`src/rtl/clock_display_pkg.sv`:
```
// Shared types and seven-segment constants for the clock display driver.
package clock_display_pkg;

    localparam int unsigned BIN_W = 6;
    localparam int unsigned BCD_W = 8;

    typedef enum logic [1:0] {
        CONV_IDLE,
        CONV_LOAD,
        CONV_SHIFT,
        CONV_DONE
    } conv_state_e;

    // Segment order {g,f,e,d,c,b,a}, active-low.
    localparam logic [6:0] SEG_BLANK = 7'h7F;
    localparam logic [6:0] SEG_0     = 7'b1000000;
    localparam logic [6:0] SEG_1     = 7'b1111001;
    localparam logic [6:0] SEG_2     = 7'b0100100;
    localparam logic [6:0] SEG_3     = 7'b0110000;
    localparam logic [6:0] SEG_4     = 7'b0011001;
    localparam logic [6:0] SEG_5     = 7'b0010010;
    localparam logic [6:0] SEG_6     = 7'b0000010;
    localparam logic [6:0] SEG_7     = 7'b1111000;
    localparam logic [6:0] SEG_8     = 7'b0000000;
    localparam logic [6:0] SEG_9     = 7'b0010000;

    function automatic logic [6:0] bcd_to_seg(input logic [3:0] bcd);
        case (bcd)
            4'd0:    return SEG_0;
            4'd1:    return SEG_1;
            4'd2:    return SEG_2;
            4'd3:    return SEG_3;
            4'd4:    return SEG_4;
            4'd5:    return SEG_5;
            4'd6:    return SEG_6;
            4'd7:    return SEG_7;
            4'd8:    return SEG_8;
            4'd9:    return SEG_9;
            default: return SEG_BLANK;
        endcase
    endfunction

endpackage

```
`src/rtl/bin6_to_bcd.sv`:
```
// Sequential 6-bit binary to 2-digit BCD converter (shift-add-3), one bit per cycle.
module bin6_to_bcd
    import clock_display_pkg::*;
(
    input  logic             clk,
    input  logic             rst_n,
    input  logic             start_i,
    input  logic [BIN_W-1:0] bin_i,
    output logic [BCD_W-1:0] bcd_o,
    output logic             done_c_o
);

    conv_state_e      state_q, state_d;
    logic [BIN_W-1:0] bin_q, bin_d;
    logic [BCD_W-1:0] acc_q, acc_d;
    logic [BCD_W-1:0] adj_c;
    logic [2:0]       cnt_q, cnt_d;
    logic             load_c;
    logic             shift_c;

    always_ff @(posedge clk) begin
        if (!rst_n) begin
            state_q <= CONV_IDLE;
        end else begin
            state_q <= state_d;
        end
    end

    always_comb begin
        state_d = state_q;
        case (state_q)
            CONV_IDLE:  if (start_i) state_d = CONV_LOAD;
            CONV_LOAD:  state_d = CONV_SHIFT;
            CONV_SHIFT: if (cnt_q == 3'(BIN_W - 1)) state_d = CONV_DONE;
            CONV_DONE:  state_d = CONV_IDLE;
            default:    state_d = CONV_IDLE;
        endcase
    end

    always_comb begin
        load_c   = 1'b0;
        shift_c  = 1'b0;
        done_c_o = 1'b0;
        case (state_q)
            CONV_LOAD:  load_c   = 1'b1;
            CONV_SHIFT: shift_c  = 1'b1;
            CONV_DONE:  done_c_o = 1'b1;
            default:    ;
        endcase
    end

    // Correct each BCD nibble before the shift so it carries properly into the next digit.
    always_comb begin
        adj_c = acc_q;
        if (adj_c[3:0] >= 4'd5) adj_c[3:0] = adj_c[3:0] + 4'd3;
        if (adj_c[7:4] >= 4'd5) adj_c[7:4] = adj_c[7:4] + 4'd3;

        bin_d = bin_q;
        acc_d = acc_q;
        cnt_d = cnt_q;
        if (load_c) begin
            bin_d = bin_i;
            acc_d = '0;
            cnt_d = '0;
        end else if (shift_c) begin
            acc_d = {adj_c[6:0], bin_q[BIN_W-1]};
            bin_d = {bin_q[BIN_W-2:0], 1'b0};
            cnt_d = cnt_q + 3'd1;
        end
    end

    always_ff @(posedge clk) begin
        if (!rst_n) begin
            bin_q <= '0;
            acc_q <= '0;
            cnt_q <= '0;
        end else begin
            bin_q <= bin_d;
            acc_q <= acc_d;
            cnt_q <= cnt_d;
        end
    end

    assign bcd_o = acc_q;

endmodule

```
`src/rtl/clock_display_driver.sv`:
```
// Multiplexed 4-digit common-anode display of HH:MM or MM:SS, snapshotted once per frame.
module clock_display_driver
    import clock_display_pkg::*;
#(
    parameter int unsigned SCAN_DIV = 50000
) (
    input  logic       clk,
    input  logic       rst_n,
    input  logic [4:0] hours,
    input  logic [5:0] minutes,
    input  logic [5:0] seconds,
    input  logic       show_seconds,
    input  logic       colon_en,
    output logic [6:0] seg,
    output logic       dp,
    output logic [3:0] an
);

    localparam int unsigned   TICK_W    = $clog2(SCAN_DIV);
    localparam logic [TICK_W-1:0] TICK_LAST = TICK_W'(SCAN_DIV - 1);

    logic [TICK_W-1:0] tick_cnt_q, tick_cnt_d;
    logic [1:0]        digit_idx_q, digit_idx_d;
    logic [BIN_W-1:0]  upper_stage_q, upper_stage_d;
    logic [BIN_W-1:0]  lower_stage_q, lower_stage_d;
    logic              colon_stage_q, colon_stage_d;
    logic [15:0]       result_bcd_q, result_bcd_d;
    logic              result_dp_q, result_dp_d;
    logic [15:0]       disp_bcd_q, disp_bcd_d;
    logic              disp_dp_q, disp_dp_d;
    logic [6:0]        seg_q, seg_d;
    logic              dp_q, dp_d;
    logic [3:0]        an_q, an_d;

    logic              tick_wrap_c;
    logic              snap_c;
    logic              commit_c;
    logic [3:0]        nibble_c;
    logic [BCD_W-1:0]  upper_bcd_c, lower_bcd_c;
    logic              upper_done_c, lower_done_c;

    bin6_to_bcd u_conv_upper (
        .clk      (clk),
        .rst_n    (rst_n),
        .start_i  (snap_c),
        .bin_i    (upper_stage_q),
        .bcd_o    (upper_bcd_c),
        .done_c_o (upper_done_c)
    );

    bin6_to_bcd u_conv_lower (
        .clk      (clk),
        .rst_n    (rst_n),
        .start_i  (snap_c),
        .bin_i    (lower_stage_q),
        .bcd_o    (lower_bcd_c),
        .done_c_o (lower_done_c)
    );

    assign tick_wrap_c = (tick_cnt_q == TICK_LAST);
    assign snap_c      = (digit_idx_q == 2'd3) && (tick_cnt_q == '0);
    assign commit_c    = (digit_idx_q == 2'd3) && tick_wrap_c;

    always_comb begin
        case (digit_idx_q)
            2'd0:    nibble_c = disp_bcd_q[3:0];
            2'd1:    nibble_c = disp_bcd_q[7:4];
            2'd2:    nibble_c = disp_bcd_q[11:8];
            default: nibble_c = disp_bcd_q[15:12];
        endcase
    end

    always_comb begin
        tick_cnt_d    = tick_wrap_c ? '0 : tick_cnt_q + TICK_W'(1);
        digit_idx_d   = tick_wrap_c ? digit_idx_q + 2'd1 : digit_idx_q;
        upper_stage_d = upper_stage_q;
        lower_stage_d = lower_stage_q;
        colon_stage_d = colon_stage_q;
        result_bcd_d  = result_bcd_q;
        result_dp_d   = result_dp_q;
        disp_bcd_d    = disp_bcd_q;
        disp_dp_d     = disp_dp_q;

        if (snap_c) begin
            upper_stage_d = show_seconds ? minutes : {1'b0, hours};
            lower_stage_d = show_seconds ? seconds : minutes;
            colon_stage_d = colon_en;
        end
        if (upper_done_c && lower_done_c) begin
            result_bcd_d = {upper_bcd_c, lower_bcd_c};
            result_dp_d  = colon_stage_q;
        end
        // Display registers only move on the frame boundary, so a frame never tears.
        if (commit_c) begin
            disp_bcd_d = result_bcd_q;
            disp_dp_d  = result_dp_q;
        end

        an_d  = ~(4'b0001 << digit_idx_q);
        seg_d = bcd_to_seg(nibble_c);
        dp_d  = ~(disp_dp_q && (digit_idx_q == 2'd2));
    end

    always_ff @(posedge clk) begin
        if (!rst_n) begin
            tick_cnt_q    <= '0;
            digit_idx_q   <= '0;
            upper_stage_q <= '0;
            lower_stage_q <= '0;
            colon_stage_q <= 1'b0;
            result_bcd_q  <= '0;
            result_dp_q   <= 1'b0;
            disp_bcd_q    <= '0;
            disp_dp_q     <= 1'b0;
            seg_q         <= SEG_BLANK;
            dp_q          <= 1'b1;
            an_q          <= 4'hF;
        end else begin
            tick_cnt_q    <= tick_cnt_d;
            digit_idx_q   <= digit_idx_d;
            upper_stage_q <= upper_stage_d;
            lower_stage_q <= lower_stage_d;
            colon_stage_q <= colon_stage_d;
            result_bcd_q  <= result_bcd_d;
            result_dp_q   <= result_dp_d;
            disp_bcd_q    <= disp_bcd_d;
            disp_dp_q     <= disp_dp_d;
            seg_q         <= seg_d;
            dp_q          <= dp_d;
            an_q          <= an_d;
        end
    end

    assign seg = seg_q;
    assign dp  = dp_q;
    assign an  = an_q;

endmodule

```
`config.mk`:
```
export PLATFORM = asap7
export DESIGN_NAME = clock_display_driver
export DESIGN_NICKNAME = d
export VERILOG_FILES = /design/src/rtl/clock_display_pkg.sv /design/src/rtl/bin6_to_bcd.sv /design/src/rtl/clock_display_driver.sv
export SDC_FILE = /design/constraint.sdc
export NUM_CORES = 1
export LEC_CHECK = 0
export BUFFER_PORTS_ARGS = -buffer_cell BUFx3_ASAP7_75t_R
export CAP_MARGIN = 10
export CORE_ASPECT_RATIO = 1.25
export CORE_UTILIZATION = 30
export CORNER = TC
export DETAILED_ROUTE_END_ITERATION = 10
export SLEW_MARGIN = 20
export SYNTH_ARGS = -nofsm -noshare
export SYNTH_HDL_FRONTEND = slang
export SYNTH_SLANG_ARGS = --single-unit
```
`constraint.sdc`:
```
# times in ps, capacitances in fF
create_clock -name clk -period 484 [get_ports clk]
set_clock_uncertainty 5 [all_clocks]
set_input_delay 96.8 -clock clk [delete_from_list [all_inputs] [get_ports clk]]
set_output_delay 96.8 -clock clk [all_outputs]
set_load 1 [all_outputs]
```
`asap7_excerpts/config.mk`:
```
# From asap7/config.mk (excerpt)
# A value set with ?= is a default, which the design's own settings replace.
export DONT_USE_CELLS          = *x1p*_ASAP7* *xp*_ASAP7*
export DONT_USE_CELLS          += SDF* ICG*
export IO_PLACER_H             ?= M4
export IO_PLACER_V             ?= M5
export PLACE_DENSITY ?= 0.60
export MIN_ROUTING_LAYER       ?= M2
export MIN_CLK_ROUTING_LAYER   ?= M4
export MAX_ROUTING_LAYER       ?= M7
```
`asap7_excerpts/tech.lef`:
```
# From asap7/lef/asap7_tech_1x_201209.lef (excerpt)
LAYER M1
  TYPE ROUTING ;
  DIRECTION VERTICAL ;
  PITCH 0.036 ;
  WIDTH 0.018 ;
END M1
LAYER M2
  TYPE ROUTING ;
  DIRECTION HORIZONTAL ;
  WIDTH 0.018 ;
  PITCH 0.045 0.036 ;
END M2
LAYER M3
  TYPE ROUTING ;
  DIRECTION VERTICAL ;
  PITCH 0.036 ;
  WIDTH 0.018 ;
END M3
LAYER M4
  TYPE ROUTING ;
  DIRECTION HORIZONTAL ;
  PITCH 0.048 ;
  WIDTH 0.024 ;
END M4
LAYER M5
  TYPE ROUTING ;
  DIRECTION VERTICAL ;
  PITCH 0.048 ;
  WIDTH 0.024 ;
END M5
LAYER M6
  TYPE ROUTING ;
  DIRECTION HORIZONTAL ;
  PITCH 0.064 ;
  WIDTH 0.032 ;
END M6
LAYER M7
  TYPE ROUTING ;
  DIRECTION VERTICAL ;
  PITCH 0.064 ;
  WIDTH 0.032 ;
  TYPE ROUTING ;
  DIRECTION VERTICAL ;
END M7
# From asap7/lef/asap7sc7p5t_28_R_1x_220121a.lef (excerpt)
SITE asap7sc7p5t
  CLASS CORE ;
  SIZE 0.054 BY 0.270 ;
END asap7sc7p5t
```
`asap7_excerpts/setRC.tcl`:
```
# From asap7/setRC.tcl (excerpt)
# kohm/um and fF/um, for estimates until the routed wires are extracted.
set_layer_rc -layer M2 -resistance 4.62311E-02 -capacitance 1.84542E-01
set_layer_rc -layer M3 -resistance 3.63251E-02 -capacitance 1.53955E-01
set_layer_rc -layer M4 -resistance 2.03083E-02 -capacitance 1.89434E-01
set_layer_rc -layer M5 -resistance 1.93005E-02 -capacitance 1.71593E-01
set_layer_rc -layer M6 -resistance 1.18619E-02 -capacitance 1.76146E-01
set_layer_rc -layer M7 -resistance 1.25311E-02 -capacitance 1.47030E-01
set_wire_rc -signal -resistance 3.23151E-02 -capacitance 1.73323E-01
set_wire_rc -clock -resistance 5.13971E-02 -capacitance 1.44549E-01
```
`asap7_excerpts/cells.lib`:
```
/* Parts of the Liberty data used for synthesis and timing (excerpt, values as in the source).
   Cells: for some kinds of gate, the type with the most instances after synthesis of run 1. Some
   cells of the worst setup path after synthesis of run 1 are included. Delay tables are given for
   some arcs of that path, cut to the rows and columns near its slews and loads. Of an arc's
   conditions, only those that set its delay on the path are kept. Further tables are examples, with
   their first few index points only. All files have the units and conditions of the first.
   Everything else is left out. */
/* asap7/lib/NLDM/asap7sc7p5t_INVBUF_RVT_TT_nldm_220122.lib.gz */
library (asap7sc7p5t_INVBUF_RVT_TT_nldm_211120) {
  delay_model : table_lookup;
  capacitive_load_unit (1,ff);
  leakage_power_unit : "1pW";
  time_unit : "1ps";
  voltage_unit : "1V";
  input_threshold_pct_fall : 50;
  input_threshold_pct_rise : 50;
  nom_temperature : 25;
  nom_voltage : 0.7;
  output_threshold_pct_fall : 50;
  output_threshold_pct_rise : 50;
  slew_lower_threshold_pct_fall : 10;
  slew_lower_threshold_pct_rise : 10;
  slew_upper_threshold_pct_fall : 90;
  slew_upper_threshold_pct_rise : 90;
  operating_conditions (PVT_0P7V_25C) {
    process : 1;
    temperature : 25;
    voltage : 0.7;
  }
  cell (INVx1_ASAP7_75t_R) {
    area : 0.04374;
    leakage_power () {
      value : 51.1588;
    }
    pin (Y) {
      direction : output;
      function : "!A";
      max_capacitance : 46.08;
    }
    pin (A) {
      direction : input;
      capacitance : 0.619928;
      rise_capacitance : 0.619928;
      fall_capacitance : 0.619647;
    }
  }
}
/* asap7/lib/NLDM/asap7sc7p5t_OA_RVT_TT_nldm_211120.lib.gz */
library (asap7sc7p5t_OA_RVT_TT_nldm_211120) {
  cell (OA211x2_ASAP7_75t_R) {
    area : 0.11664;
    leakage_power () {
      value : 158.446;
    }
    pin (Y) {
      direction : output;
      function : "(A1 * B * C) + (A2 * B * C)";
      max_capacitance : 92.16;
    }
    pin (A1) {
      direction : input;
      capacitance : 0.488092;
      rise_capacitance : 0.483123;
      fall_capacitance : 0.488092;
    }
    pin (A2) {
      direction : input;
      capacitance : 0.516908;
      rise_capacitance : 0.516651;
      fall_capacitance : 0.516908;
    }
    pin (B) {
      direction : input;
      capacitance : 0.393812;
      rise_capacitance : 0.393812;
      fall_capacitance : 0.387549;
    }
    pin (C) {
      direction : input;
      capacitance : 0.404454;
      rise_capacitance : 0.404454;
      fall_capacitance : 0.395856;
    }
  }
}
/* asap7/lib/NLDM/asap7sc7p5t_SEQ_RVT_TT_nldm_220123.lib */
library (asap7sc7p5t_SEQ_RVT_TT_nldm_220123) {
  lu_table_template (delay_template_7x7) {
    variable_1 : input_net_transition;
    variable_2 : total_output_net_capacitance;
  }
  power_lut_template (passive_power_template_7x1) {
    variable_1 : input_transition_time;
  }
  cell (DFFHQNx1_ASAP7_75t_R) {
    area : 0.2916;
    leakage_power () {
      value : 229.737;
    }
    pin (QN) {
      direction : output;
      function : "IQN";
      max_capacitance : 46.08;
      timing () {
        related_pin : "CLK";
        timing_sense : non_unate;
        timing_type : rising_edge;
        cell_fall (delay_template_7x7) {
          index_1 ("5, 10");
          index_2 ("2.88, 5.76");
          values ( \
            "58.9449, 71.3712", \
            "60.6831, 73.1098" \
          );
        }
      }
    }
    pin (CLK) {
      direction : input;
      capacitance : 0.474736;
      rise_capacitance : 0.474467;
      fall_capacitance : 0.474736;
      internal_power () {
        when : "(!D * !QN)";
        fall_power (passive_power_template_7x1) {
          index_1 ("5, 10");
          values ( \
            "0.573837, 0.570405" \
          );
        }
      }
    }
    pin (D) {
      direction : input;
      capacitance : 0.558822;
      rise_capacitance : 0.558822;
      fall_capacitance : 0.555706;
    }
    ff (IQN,IQNN) {
      clocked_on : "CLK";
      next_state : "!D";
    }
  }
}
/* asap7/lib/NLDM/asap7sc7p5t_SIMPLE_RVT_TT_nldm_211120.lib.gz */
library (asap7sc7p5t_SIMPLE_RVT_TT_nldm_211120) {
  lu_table_template (delay_template_7x7_x1) {
    variable_1 : input_net_transition;
    variable_2 : total_output_net_capacitance;
  }
  cell (AND2x4_ASAP7_75t_R) {
    area : 0.1458;
    pin (Y) {
      direction : output;
      function : "(A * B)";
      max_capacitance : 184.32;
      timing () {
        related_pin : "B";
        timing_sense : positive_unate;
        timing_type : combinational;
        cell_rise (delay_template_7x7_x1) {
          index_1 ("5, 10, 20, 40");
          index_2 ("2.88, 5.76");
          values ( \
            "18.6756, 22.2682", \
            "20.1789, 23.7591", \
            "23.3771, 26.9482", \
            "28.2726, 31.9331" \
          );
        }
      }
    }
    pin (A) {
      direction : input;
      capacitance : 1.02282;
      rise_capacitance : 1.02282;
      fall_capacitance : 1.00014;
    }
    pin (B) {
      direction : input;
      capacitance : 0.986417;
      rise_capacitance : 0.98545;
      fall_capacitance : 0.986417;
    }
  }
  cell (NAND2x1_ASAP7_75t_R) {
    area : 0.08748;
    leakage_power () {
      value : 91.2355;
    }
    pin (Y) {
      direction : output;
      function : "(!A) + (!B)";
      max_capacitance : 46.08;
    }
    pin (A) {
      direction : input;
      capacitance : 0.990183;
      rise_capacitance : 0.990183;
      fall_capacitance : 0.953971;
    }
    pin (B) {
      direction : input;
      capacitance : 0.990331;
      rise_capacitance : 0.988843;
      fall_capacitance : 0.990331;
    }
  }
  cell (OR4x1_ASAP7_75t_R) {
    area : 0.10206;
    pin (Y) {
      direction : output;
      function : "(A) + (B) + (C) + (D)";
      max_capacitance : 46.08;
      timing () {
        related_pin : "A";
        timing_sense : positive_unate;
        timing_type : combinational;
        cell_fall (delay_template_7x7_x1) {
          index_1 ("40, 80");
          index_2 ("0.72, 1.44");
          values ( \
            "40.6072, 44.657", \
            "49.3428, 53.5045" \
          );
        }
      }
    }
    pin (A) {
      direction : input;
      capacitance : 0.596175;
      rise_capacitance : 0.596175;
      fall_capacitance : 0.592498;
    }
    pin (B) {
      direction : input;
      capacitance : 0.551855;
      rise_capacitance : 0.541074;
      fall_capacitance : 0.551855;
    }
    pin (C) {
      direction : input;
      capacitance : 0.547777;
      rise_capacitance : 0.537029;
      fall_capacitance : 0.547777;
    }
    pin (D) {
      direction : input;
      capacitance : 0.567232;
      rise_capacitance : 0.554792;
      fall_capacitance : 0.567232;
    }
  }
  cell (XOR2x2_ASAP7_75t_R) {
    area : 0.16038;
    pin (Y) {
      direction : output;
      function : "(A * !B) + (!A * B)";
      max_capacitance : 92.16;
      timing () {
        related_pin : "B";
        timing_sense : negative_unate;
        timing_type : combinational;
        when : "A";
        cell_rise (delay_template_7x7_x1) {
          index_1 ("10, 20, 40");
          index_2 ("1.44, 2.88");
          values ( \
            "34.2749, 38.0655", \
            "37.7394, 41.5295", \
            "43.6157, 47.4716" \
          );
        }
      }
    }
    pin (A) {
      direction : input;
      capacitance : 0.920837;
      rise_capacitance : 0.839147;
      fall_capacitance : 0.920837;
    }
    pin (B) {
      direction : input;
      capacitance : 0.972031;
      rise_capacitance : 0.972031;
      fall_capacitance : 0.964337;
    }
  }
}
```
The excerpt's cells in the synthesized netlist of run 1
Cells by type: DFFHQNx1 (number 115, total area 33.534 sq um); NAND2x1 (number 81, total area 7.086 sq um); INVx1 (number 73, total area 3.193 sq um); OA211x2 (number 69, total area 8.048 sq um); OR4x1 (number 7, total area 0.714 sq um); XOR2x2 (number 6, total area 0.962 sq um); AND2x4 (number 1, total area 0.146 sq um); other types (28) (number 243, total area 23.576 sq um); total (number 595, total area 77.259 sq um).

Cell delays on the worst setup path before layout of run 1
OpenSTA, ideal clock, no wires.

Kind: register to register. Launch clock arrival: 0.0 ps.

Arc by arc: DFFHQNx1 (pins CLK -> QN, edges rise -> fall, input transition 0.0 ps, fanout 6, output load 4.25 fF, cell delay 63.1 ps); OR4x1 (pins A -> Y, edges fall -> fall, input transition 43.6 ps, fanout 1, output load 1.20 fF, cell delay 44.1 ps); BUFx6f (pins A -> Y, edges fall -> fall, input transition 17.9 ps, fanout 8, output load 5.66 fF, cell delay 22.6 ps); OR3x2 (pins A -> Y, edges fall -> fall, input transition 11.2 ps, fanout 6, output load 3.68 fF, cell delay 40.1 ps); OR5x1 (pins E -> Y, edges fall -> fall, input transition 22.2 ps, fanout 2, output load 1.50 fF, cell delay 53.6 ps); XOR2x2 (pins B -> Y, edges fall -> rise, input transition 22.2 ps, fanout 1, output load 0.99 fF, cell delay 37.2 ps); AND2x4 (pins B -> Y, edges rise -> rise, input transition 10.9 ps, fanout 1, output load 0.56 fF, cell delay 17.6 ps).

Arrival: 278.3 ps. Data required time: 464.0 ps. Slack: 185.7 ps.

==> metrics.md, run 1 <==
| Metric | Value |
|---|---|
| Total power draw | `~0.6 mW` |
| Fin cells | `around 760` |
| Layout area overhead | `12.40%` |
| Post-synthesis adder-cell area fraction | `0%` |
| Routed WL per cell | `1.617 µm` |
| Clock slew seen by the registers of the worst setup and hold paths | `14 ps` |
| Internal Power | `between 0.4 and 0.5 mW` |
| Net load switching power | `between 0.1 and 0.15 mW` |
| Clock tree sinks | `roughly 120` |
| CTS tree | `built` |
| WL final | `1234 µm` |
| First-pass GRT wire length | `2071 µm` |
| Final setup TNS | `0 ps` |
| Reg power frac | `46.6%` |
| Dpl cells | `731` |
| Hold Buf Count CTS | `0` |
| RSZ-0062 raised after global routing | `no` |
| Fraction of layout cells with a size suffix above 1 | `36.45%` |
| Post-synthesis compound-gate area fraction | `22.65%` |
| Period utilization | `66.85%` |
| DP HPWL | `852.8 µm` |
| Crit-path max FO | `35` |
| DRC | `0` |
| Leak | `86.85 nW` |
| Avg Cell Area, Syn | `roughly 0.13 µm²` |
| Layout fillers | `between 1000 and 1500` |
| Post-CTS resize count | `0` |
| Comb pwr share | `2.9%` |
| IO Count | `33` |
| Synthesized area | `77.26 µm²` |
| Max_slew headroom | `a little under half` |
| DR vias | `4932` |
| Final Slew Violations | `0` |
| Simple-gate share of the synthesized area | `about a quarter` |
| Post-synthesis sequential area ratio | `43.40%` |
| DR vias/cell | `6.464` |
| CP Launch Type | `register` |
| Most frequent cells in the layout | `115 x DFFHQNx1, 81 x NAND2x1, 73 x INVx1, 69 x OA211x2, 37 x BUFx3` |
| Clock Root Buffer | `BUFx4` |
| Post-synthesis xor/xnor area fraction | `1.868%` |
| Critical path capture point type | `register` |
| R2r setup slk | `roughly 160 ps` |
| Synthesis Warnings | `1` |
| Area of the multi-input gates | `38.00 µm²` |
| Yosys cell types | `35` |
| H-tree Lvls | `4` |
| Post CTS Setup Buffer Count | `0` |
| Die Wd | `16.35 µm` |
| Starting Density | `30.30%` |
| Final setup fails | `0` |
| Worst Max-Slew Pin Slew | `167.1 ps` |
| Critical Path AT | `385 ps` |
| Synth Instances | `595` |
| Most common cell after layout, fill and taps aside | `DFFHQNx1` |
| Die ar. | `326.1 µm²` |
| Clock power share | `between 50% and 60%` |
| WS Path Type | `reg2reg` |
| HP Class | `in2reg` |
| Count of max-cap constraint violations | `0` |
| Largest net degree at the start of global routing | `48` |
| GRT Overall Usage | `4.858%` |
| Ant diodes | `0` |
| Synthesized flop and latch total | `115` |
| Clock Path Buffers | `2` |
| Switching share of power | `19.64%` |
| Fmax | `3091 MHz` |
| CTS Buf Count | `17` |
| Antenna Nets Post-Route | `0` |
| Final hold vios | `0` |
| Vias in the first global route | `4708` |
| PwrDens | `7050 nW/µm²` |
| CP required | `546 ps` |
| Status | `completed` |
| Buffers added on ports | `32` |
| Final GP Congestion | `0.5347` |
| Reg area | `33.53 µm²` |
| Synthesized net count | `616` |
| Worst skew pair latency | `82 ps` |
| Largest vdd supply drop | `approximately 0.0027 V` |
| Placeable Area | `255.0 µm²` |
| Die Span Y | `19.94 µm` |
| Cell row count | `66` |
| Post-layout net count | `639` |
| Final min period | `323.6 ps` |
| Drt first pass iters | `4` |
| Grt ovf | `0` |
| Main combinational cell family by area after synthesis | `simple AND/OR/NAND/NOR gates` |
| DRT iter0 DRCs | `133` |
## synthesized netlist by cell type (all sizes together)
| cell | number | area, µm² |
|---|---|---|
| OA21 | 26 | 2.654 |
| INV | 73 | 3.193 |
| AND5 | 1 | 0.1166 |
| XOR2 | 6 | 0.9623 |
| AND2 | 37 | 3.295 |
| AOI211 | 3 | 0.5249 |
| OR5 | 2 | 0.2333 |
| AND3 | 27 | 2.362 |
| DFFHQN | 115 | 33.53 |
| OR3 | 19 | 1.677 |
| NOR2 | 15 | 1.371 |
| OA211 | 69 | 8.048 |
| AO21 | 31 | 2.712 |
| BUF | 33 | 2.537 |
| OAI21 | 8 | 0.9331 |
| OAI22 | 2 | 0.2916 |
| NAND3 | 1 | 0.2916 |
| AND4 | 8 | 0.8311 |
| NAND2 | 82 | 7.232 |
| AOI21 | 1 | 0.1166 |
| OR2 | 9 | 0.8165 |
| AO32 | 4 | 0.4666 |
| OR4 | 8 | 0.8311 |
| AO221 | 7 | 1.021 |
| OA22 | 5 | 0.7290 |
| XNOR2 | 3 | 0.4811 |
## final timing paths
check,start,to,depth (start not counted)
worst max-delay path,tick_cnt_q[0],disp_bcd_q[13],4
worst min-delay path,colon_en,colon_stage_q,2
worst max register to register,tick_cnt_q[0],disp_bcd_q[13],4
worst min register to register,disp_dp_q,dp,1
## metal layers
metal	GRT usage [%]	vias up	wire length, µm
M3	10.13	151	627
M6	0	0	0
M2	9.908	2657	494
M1	-	2080	-
M5	2.132	2	48
M4	1.495	42	63
M7	0	-	0
## worst max-delay path: stages, from the launching register on
cell and delay [ps]:
DFFHQNx1 71, OR4x1 48, NOR2x1 36, NAND3x2 79, OA211x2 52
## registers in the layout, indices dropped and copies added (netlist names), 3 cells and up
signal / cells
seg: 7
u_conv_upper.cnt_q: 3
u_conv_upper.bcd_o: 8
u_conv_lower.cnt_q: 3
u_conv_lower.bcd_o: 8
u_conv_lower.bin_q: 6
upper_stage_q: 6
lower_stage_q: 6
disp_bcd_q: 16
tick_cnt_q: 16
result_bcd_q: 16
u_conv_upper.bin_q: 6
an: 4
## cell type report
| cell class | instances | area share, % |
|---|---|---|
| clock inverters | 1 | 0.08395 |
| well taps | 132 | 4.433 |
| inverters | 73 | 3.677 |
| repair buffers | 37 | 3.727 |
| multi-input cells | 374 | 43.75 |
| flip-flops and latches | 115 | 38.62 |
| clock buffers | 31 | 5.709 |
## metrics by stage
step                      area [µm²]  setup slack (ps)  hold slack [ps]  utilization (%)
after floorplan                77.26             185.7            57.84                -
after global placement         81.81             155.5            64.08            32.08
after detailed placement       81.81             153.1            63.60            32.08
after CTS                      86.84             163.9            36.56            34.05
after global routing           86.84             151.8            34.67            34.05
final                          86.84             160.4            40.36            34.05
## power groups by stage
stage	clock, mW	sequential, mW	combinational [mW]
6_report	0.309	0.285	0.0180
5_1_grt	0.324	0.285	0.0191
4_1_cts	0.314	0.285	0.0182
3_5_place_dp	0	0.293	0.0182
3_3_place_gp	0	0.293	0.0182
2_1_floorplan	0	0.293	0.0125
## cells by family (layout without fill, tap and decap cells)
group,Yosys count,count (layout)
buffers and inverters,106,142
xor gates and xnor gates,9,9
DFF,115,115
and+or+nand+nor,209,209
AOI/OAI and AO/OA,156,156
No activity file was read; power rests on OpenSTA's default activity.
==> run 2: changes to the inputs <==
==> constraint.sdc (replaced) <==
# times in ps, capacitances in fF
create_clock -name clk -period 280 [get_ports clk]
set_clock_uncertainty 5 [all_clocks]
set_input_delay 56 -clock clk [delete_from_list [all_inputs] [get_ports clk]]
set_output_delay 56 -clock clk [all_outputs]
set_load 1 [all_outputs]
==> metrics.md, run 2 (synthesis gave the netlist of run 1 again) <==
| Metric | Value |
|---|---|
| Final min period | `271.5 ps` |
| DR vias/cell | `6.324` |
| Area of the multi-input gates | `38.08 µm²` |
| Most Crowded Layer GR | `M2` |
| DR vias | `5059` |
| Cell row count | `between 60 and 70` |
| Placeable Area | `between 200 and 300 µm²` |
| Count of max-cap constraint violations | `0` |
| Die Wd | `16.35 µm` |
| CP top delay family | `simple AND/OR/NAND/NOR gates` |
| Final hold vios | `0` |
| WS Path Type | `reg2reg` |
| Slowest CP cell | `DFFHQNx1` |
| Critical path capture point type | `register` |
| RSZ-0062 raised after global routing | `no` |
| Die Span Y | `19.94 µm` |
| Most common cell after layout, fill and taps aside | `DFFHQNx1` |
| Final GP Congestion | `roughly 0.53` |
| R2R cell count | `5` |
| Status | `completed` |
| Clock Path Buffers | `2` |
| Clock Root Buffer | `BUFx4` |
| Crit path buffers/inverters | `0` |
| Drt first pass iters | `4` |
| M3 WL | `649 µm` |
| CP endpoint | `tick_cnt_q[15]` |
| DR WL M4 | `65 µm` |
| Final setup TNS | `0 ps` |
| Largest vdd supply drop | `about 0.0038 V` |
| Layout area overhead | `17.65%` |
| Worst Max-Slew Pin Slew | `between 80 and 90 ps` |
| Routed WL per cell | `1.594 µm` |
| Largest registers | `disp_bcd_q (16), result_bcd_q (16), tick_cnt_q (16)` |
| R2r setup slk | `8 ps` |
| Leak | `about 96 nW` |
| Max_slew headroom | `73.32%` |
| DRT iter0 DRCs | `142` |
| Post-layout net count | `676` |
| Worst skew pair latency | `83 ps` |
| Final Slew Violations | `0` |
| R2R Path End | `tick_cnt_q[15]` |
| Critical path depth | `5` |
| DP HPWL | `901 µm` |
| Antenna Nets Post-Route | `0` |
| GR Layer Usage M4 | `1.531%` |
| WL final | `~1300 µm` |
| Worst path cell trace | `OR4x1, OR3x2, OR5x1, XOR2x2, AND2x4` |
| CTS tree | `built` |
| Starting Density | `30.30%` |
| Final setup fails | `0` |
| Grt ovf | `0` |
| Placed instance area | `85.02 µm²` |
| Largest net degree at the start of global routing | `35` |
| Clock tree sinks | `115` |
| Crit. Startpoint | `tick_cnt_q[2]` |
| Reg area | `about 34 µm²` |
| Worst path max stage delay | `around 56 ps` |
| CP Launch Type | `register` |
| Critical Path AT | `336 ps` |
| HP Class | `in2reg` |
| Fraction of layout cells with a size suffix above 1 | `39.97%` |
| IO Count | `33` |
| R2R Path Start | `tick_cnt_q[2]` |
| DRC | `0` |
| Crit-path max FO | `4` |
| Die ar. | `326.1 µm²` |
| First-pass GRT wire length | `2155 µm` |
| Clock slew seen by the registers of the worst setup and hold paths | `14 ps` |
| GRT Overall Usage | `5.081%` |
| Buffers added on ports | `32` |
| Vias in the first global route | `4879` |
| Hold path start | `rst_n` |
| Fmax | `3683 MHz` |
| Routing usage on M2 | `10.50%` |
| Ant diodes | `0` |
| Layout fillers | `around 1200` |
| CTS Buf Count | `17` |
| M3 usage | `10.45%` |
| PwrDens | `between 10000 and 15000 nW/µm²` |
| Most frequent cells in the layout | `114 x DFFHQNx1, 82 x NAND2x1, 73 x INVx1, 69 x OA211x2, 68 x BUFx3` |
| M2 Wirelength | `512 µm` |
| Cell area after layout | `90.89 µm²` |
| H-tree Lvls | `4` |
| CP required | `about 340 ps` |
| Period utilization | `96.98%` |
## run 2: cell count changes in the layout (fill, tap and decap cells not counted)
cell | before | now
BUFx3 | 37 | 68
BUFx2 | 5 | 1
BUFx6f | 0 | 4
INVx3 | 1 | 4
BUFx10 | 18 | 20
BUFx24 | 0 | 1
BUFx4f | 7 | 6
DFFHQNx1 | 115 | 114
DFFHQNx2 | 0 | 1
NAND2x1 | 81 | 82
## run 2: area by class of cell
| class | instances | share of cell area [%] |
|---|---|---|
| multi-input combinational | 375 | 41.90 |
| sequential | 115 | 36.91 |
| timing repair buffer | 73 | 7.267 |
| clock buffer | 28 | 5.855 |
| tap | 132 | 4.235 |
| inverter | 73 | 3.513 |
| clock inverter | 4 | 0.3208 |
## run 2: how the worst min path moves through the flow
stage | to | slack (ps) | cells after the start
finish | u_conv_upper.state_q[0] | 14 | 2
global route | u_conv_upper.state_q[0] | 11 | 2
CTS | u_conv_upper.state_q[0] | 13 | 2
detailed placement | dp | 62 | 1
global placement | dp | 62 | 1
floorplan | dp | 58 | 1
## run 2: what timing repair did
action	CTS	global route
hold buffers	1	0
hold endpoints to repair	1	0
gates resized for setup	0	1
setup buffers	0	1
setup endpoints to repair	0	16
## run 2: power by group
group	switching (mW)	internal, mW
Combinational	0.0160	0.0185
Clock	0.205	0.388
Sequential	0.00111	0.491
## run 2: metal layers
metal	share of wire (%)	vias up
M7	0	-
M5	3.8	0
M6	0	0
M4	5.1	39
M3	51	151
M1	-	2155
M2	40	2714
## run 2: stage by stage
step	hold WS [ps]	cells	util, %	power [mW]	setup WS (ps)
after detailed placement	61.61	765	33.34	0.5407	2.604
after global routing	11.36	800	35.64	1.145	0.2669
after global placement	61.93	765	33.34	0.5407	3.583
after floorplan	57.84	595	-	0.5283	-11.63
final	14.39	800	35.64	1.120	8.469
after CTS	12.99	798	35.57	1.126	1.083
==> run 3: changes to the inputs <==
--- a/config.mk
+++ b/config.mk
@@ -7,7 +7,8 @@
 export LEC_CHECK = 0
 export BUFFER_PORTS_ARGS = -buffer_cell BUFx3_ASAP7_75t_R
 export CAP_MARGIN = 10
-export CORE_ASPECT_RATIO = 1.25
+export CORE_ASPECT_RATIO = 0.5
+export CORE_MARGIN = 1
 export CORE_UTILIZATION = 30
 export CORNER = TC
 export DETAILED_ROUTE_END_ITERATION = 10
==> metrics.md, run 3 (synthesis gave the netlist of run 1 again) <==
| Metric | Value |
|---|---|
| Slowest CP cell | `DFFHQNx1` |
| Final Slew Violations | `0` |
| Die Wd | `24.69 µm` |
| Clock tree sinks | `115` |
| Final setup TNS | `0 ps` |
| R2R Path Start | `tick_cnt_q[2]` |
| Clock Root Buffer | `BUFx8` |
| Die ar. | `329.6 µm²` |
| Comb pwr share | `2.5%` |
| DR vias | `between 5000 and 6000` |
| Fraction of layout cells with a size suffix above 1 | `39.52%` |
| Worst path cell trace | `OR4x1, OR3x2, OR5x1, XOR2x2, AND2x4` |
| DRC | `0` |
| Final hold vios | `0` |
| WS Path Type | `reg2reg` |
| Crit-path max FO | `5` |
| Buffers added on ports | `32` |
| Grt ovf | `0` |
| WL final | `1304 µm` |
| Reg power frac | `35.7%` |
| Max_slew headroom | `between 70% and 80%` |
| Clock Path Buffers | `2` |
| Antenna Nets Post-Route | `0` |
| Final setup fails | `0` |
| Clock slew seen by the registers of the worst setup and hold paths | `13 ps` |
| Worst path max stage delay | `56 ps` |
| Post-layout net count | `671` |
| Crit. Startpoint | `tick_cnt_q[2]` |
| Starting Density | `30.85%` |
| Cell row count | `41` |
| Largest registers | `disp_bcd_q (16), result_bcd_q (16), tick_cnt_q (16)` |
| Post CTS Setup Buffer Count | `0` |
| RSZ-0062 raised after global routing | `yes` |
| Period utilization | `99.65%` |
| Layout area overhead | `18.80%` |
| Drt first pass iters | `4` |
| GRT Overall Usage | `4.997%` |
| Switching share of power | `19.47%` |
| DR vias/cell | `6.910` |
| HP Class | `in2reg` |
| Status | `completed` |
| Critical Path AT | `338 ps` |
| Largest vdd supply drop | `0.005061 V` |
| Worst Max-Slew Pin Slew | `85.07 ps` |
| Critical path capture point type | `register` |
| Hold path start | `colon_en` |
| Final Util | `36.64%` |
| Ant diodes | `0` |
| Most frequent cells in the layout | `114 x DFFHQNx1, 82 x NAND2x1, 73 x INVx1, 69 x OA211x2, 62 x BUFx3` |
| CP required | `between 300 and 400 ps` |
| DP HPWL | `901.5 µm` |
| Most common cell after layout, fill and taps aside | `DFFHQNx1` |
| Count of max-cap constraint violations | `0` |
| CP Launch Type | `register` |
| Vias in the first global route | `4809` |
| Hold Buf Count CTS | `0` |
| Final min period | `279.0 ps` |
| Clock power share | `about three fifths` |
| Internal Power | `1.113 mW` |
| Worst skew pair latency | `80 ps` |
| Largest net degree at the start of global routing | `35` |
| PwrDens | `15050 nW/µm²` |
| Net load switching power | `0.2689 mW` |
| Dpl cells | `712` |
| DRT iter0 DRCs | `168` |
| Leak | `99.78 nW` |
| Placeable Area | `250.5 µm²` |
| H-tree Lvls | `4` |
| Die Span Y | `13.35 µm` |
| CTS tree | `built` |
| Routed WL per cell | `1.750 µm` |
| IO Count | `33` |
| Hold slack | `2.110 ps` |
| CTS Buf Count | `17` |
| Fin cells | `about 750` |
| First-pass GRT wire length | `between 2000 and 2500 µm` |
| Final GP Congestion | `~0.53` |
| Fmax | `between 3000 and 4000 MHz` |
-- run 3: repair_timing --
item | 4_1_cts | 5_1_grt
gates resized for setup | 1 | 1
hold endpoints to repair | 0 | 0
pin swaps | 0 | 1
endpoints found under the setup margin | 2 | 16
gates cloned | 0 | 1
-- run 3: power groups by stage --
stage | registers, mW | clock network (mW) | logic [mW]
after floorplan | 0.507 | 0 | 0.0215
after global placement | 0.506 | 0 | 0.0349
after detailed placement | 0.506 | 0 | 0.0350
after CTS | 0.494 | 0.861 | 0.0352
after global routing | 0.493 | 0.879 | 0.0368
final | 0.494 | 0.853 | 0.0348
-- run 3: worst max-delay path: cells and delay by family, from the launching register on --
| family | cells | cell delay, ps |
|---|---|---|
| xor gates and xnor gates | 1 | 38 |
| DFF | 1 | 56 |
| and+or+nand+nor | 4 | 163 |
-- run 3: path summary, 6_finish.rpt --
path                    end  slack [ps]  depth (start not counted)
max          tick_cnt_q[15]           1                          5
min           colon_stage_q           2                          2
max reg2reg  tick_cnt_q[15]           1                          5
min reg2reg              dp          60                          1
-- run 3: cell type report --
class,instances,area (µm²)
fill,1128,158.7
multi-input combinational,375,38.08
sequential,115,33.55
clock buffer,26,7.771
timing repair buffer,68,6.269
inverter,73,3.193
tap,82,2.391
clock inverter,6,0.5249
-- run 3: metal layers --
| metal | track usage [%] | wire, µm | share of wire, % | vias up |
|---|---|---|---|---|
| M2 | 11.89 | 611 | 47 | 2792 |
| M5 | 1.658 | 33 | 2.5 | 0 |
| M6 | 0 | 0 | 0 | 0 |
| M3 | 9.063 | 589 | 45 | 173 |
| M7 | 0 | 0 | 0 | - |
| M4 | 1.969 | 69 | 5.3 | 38 |
| M1 | - | - | - | 2145 |
-- run 3: metrics by stage --
stage	cell area, µm²	power (mW)	setup WS [ps]
floorplan	77.26	0.5283	-11.63
global placement	83.35	0.5410	1.961
detailed placement	83.35	0.5412	0.3910
CTS	91.66	1.390	2.745
global route	91.78	1.409	-3.677
finish	91.78	1.382	0.9886
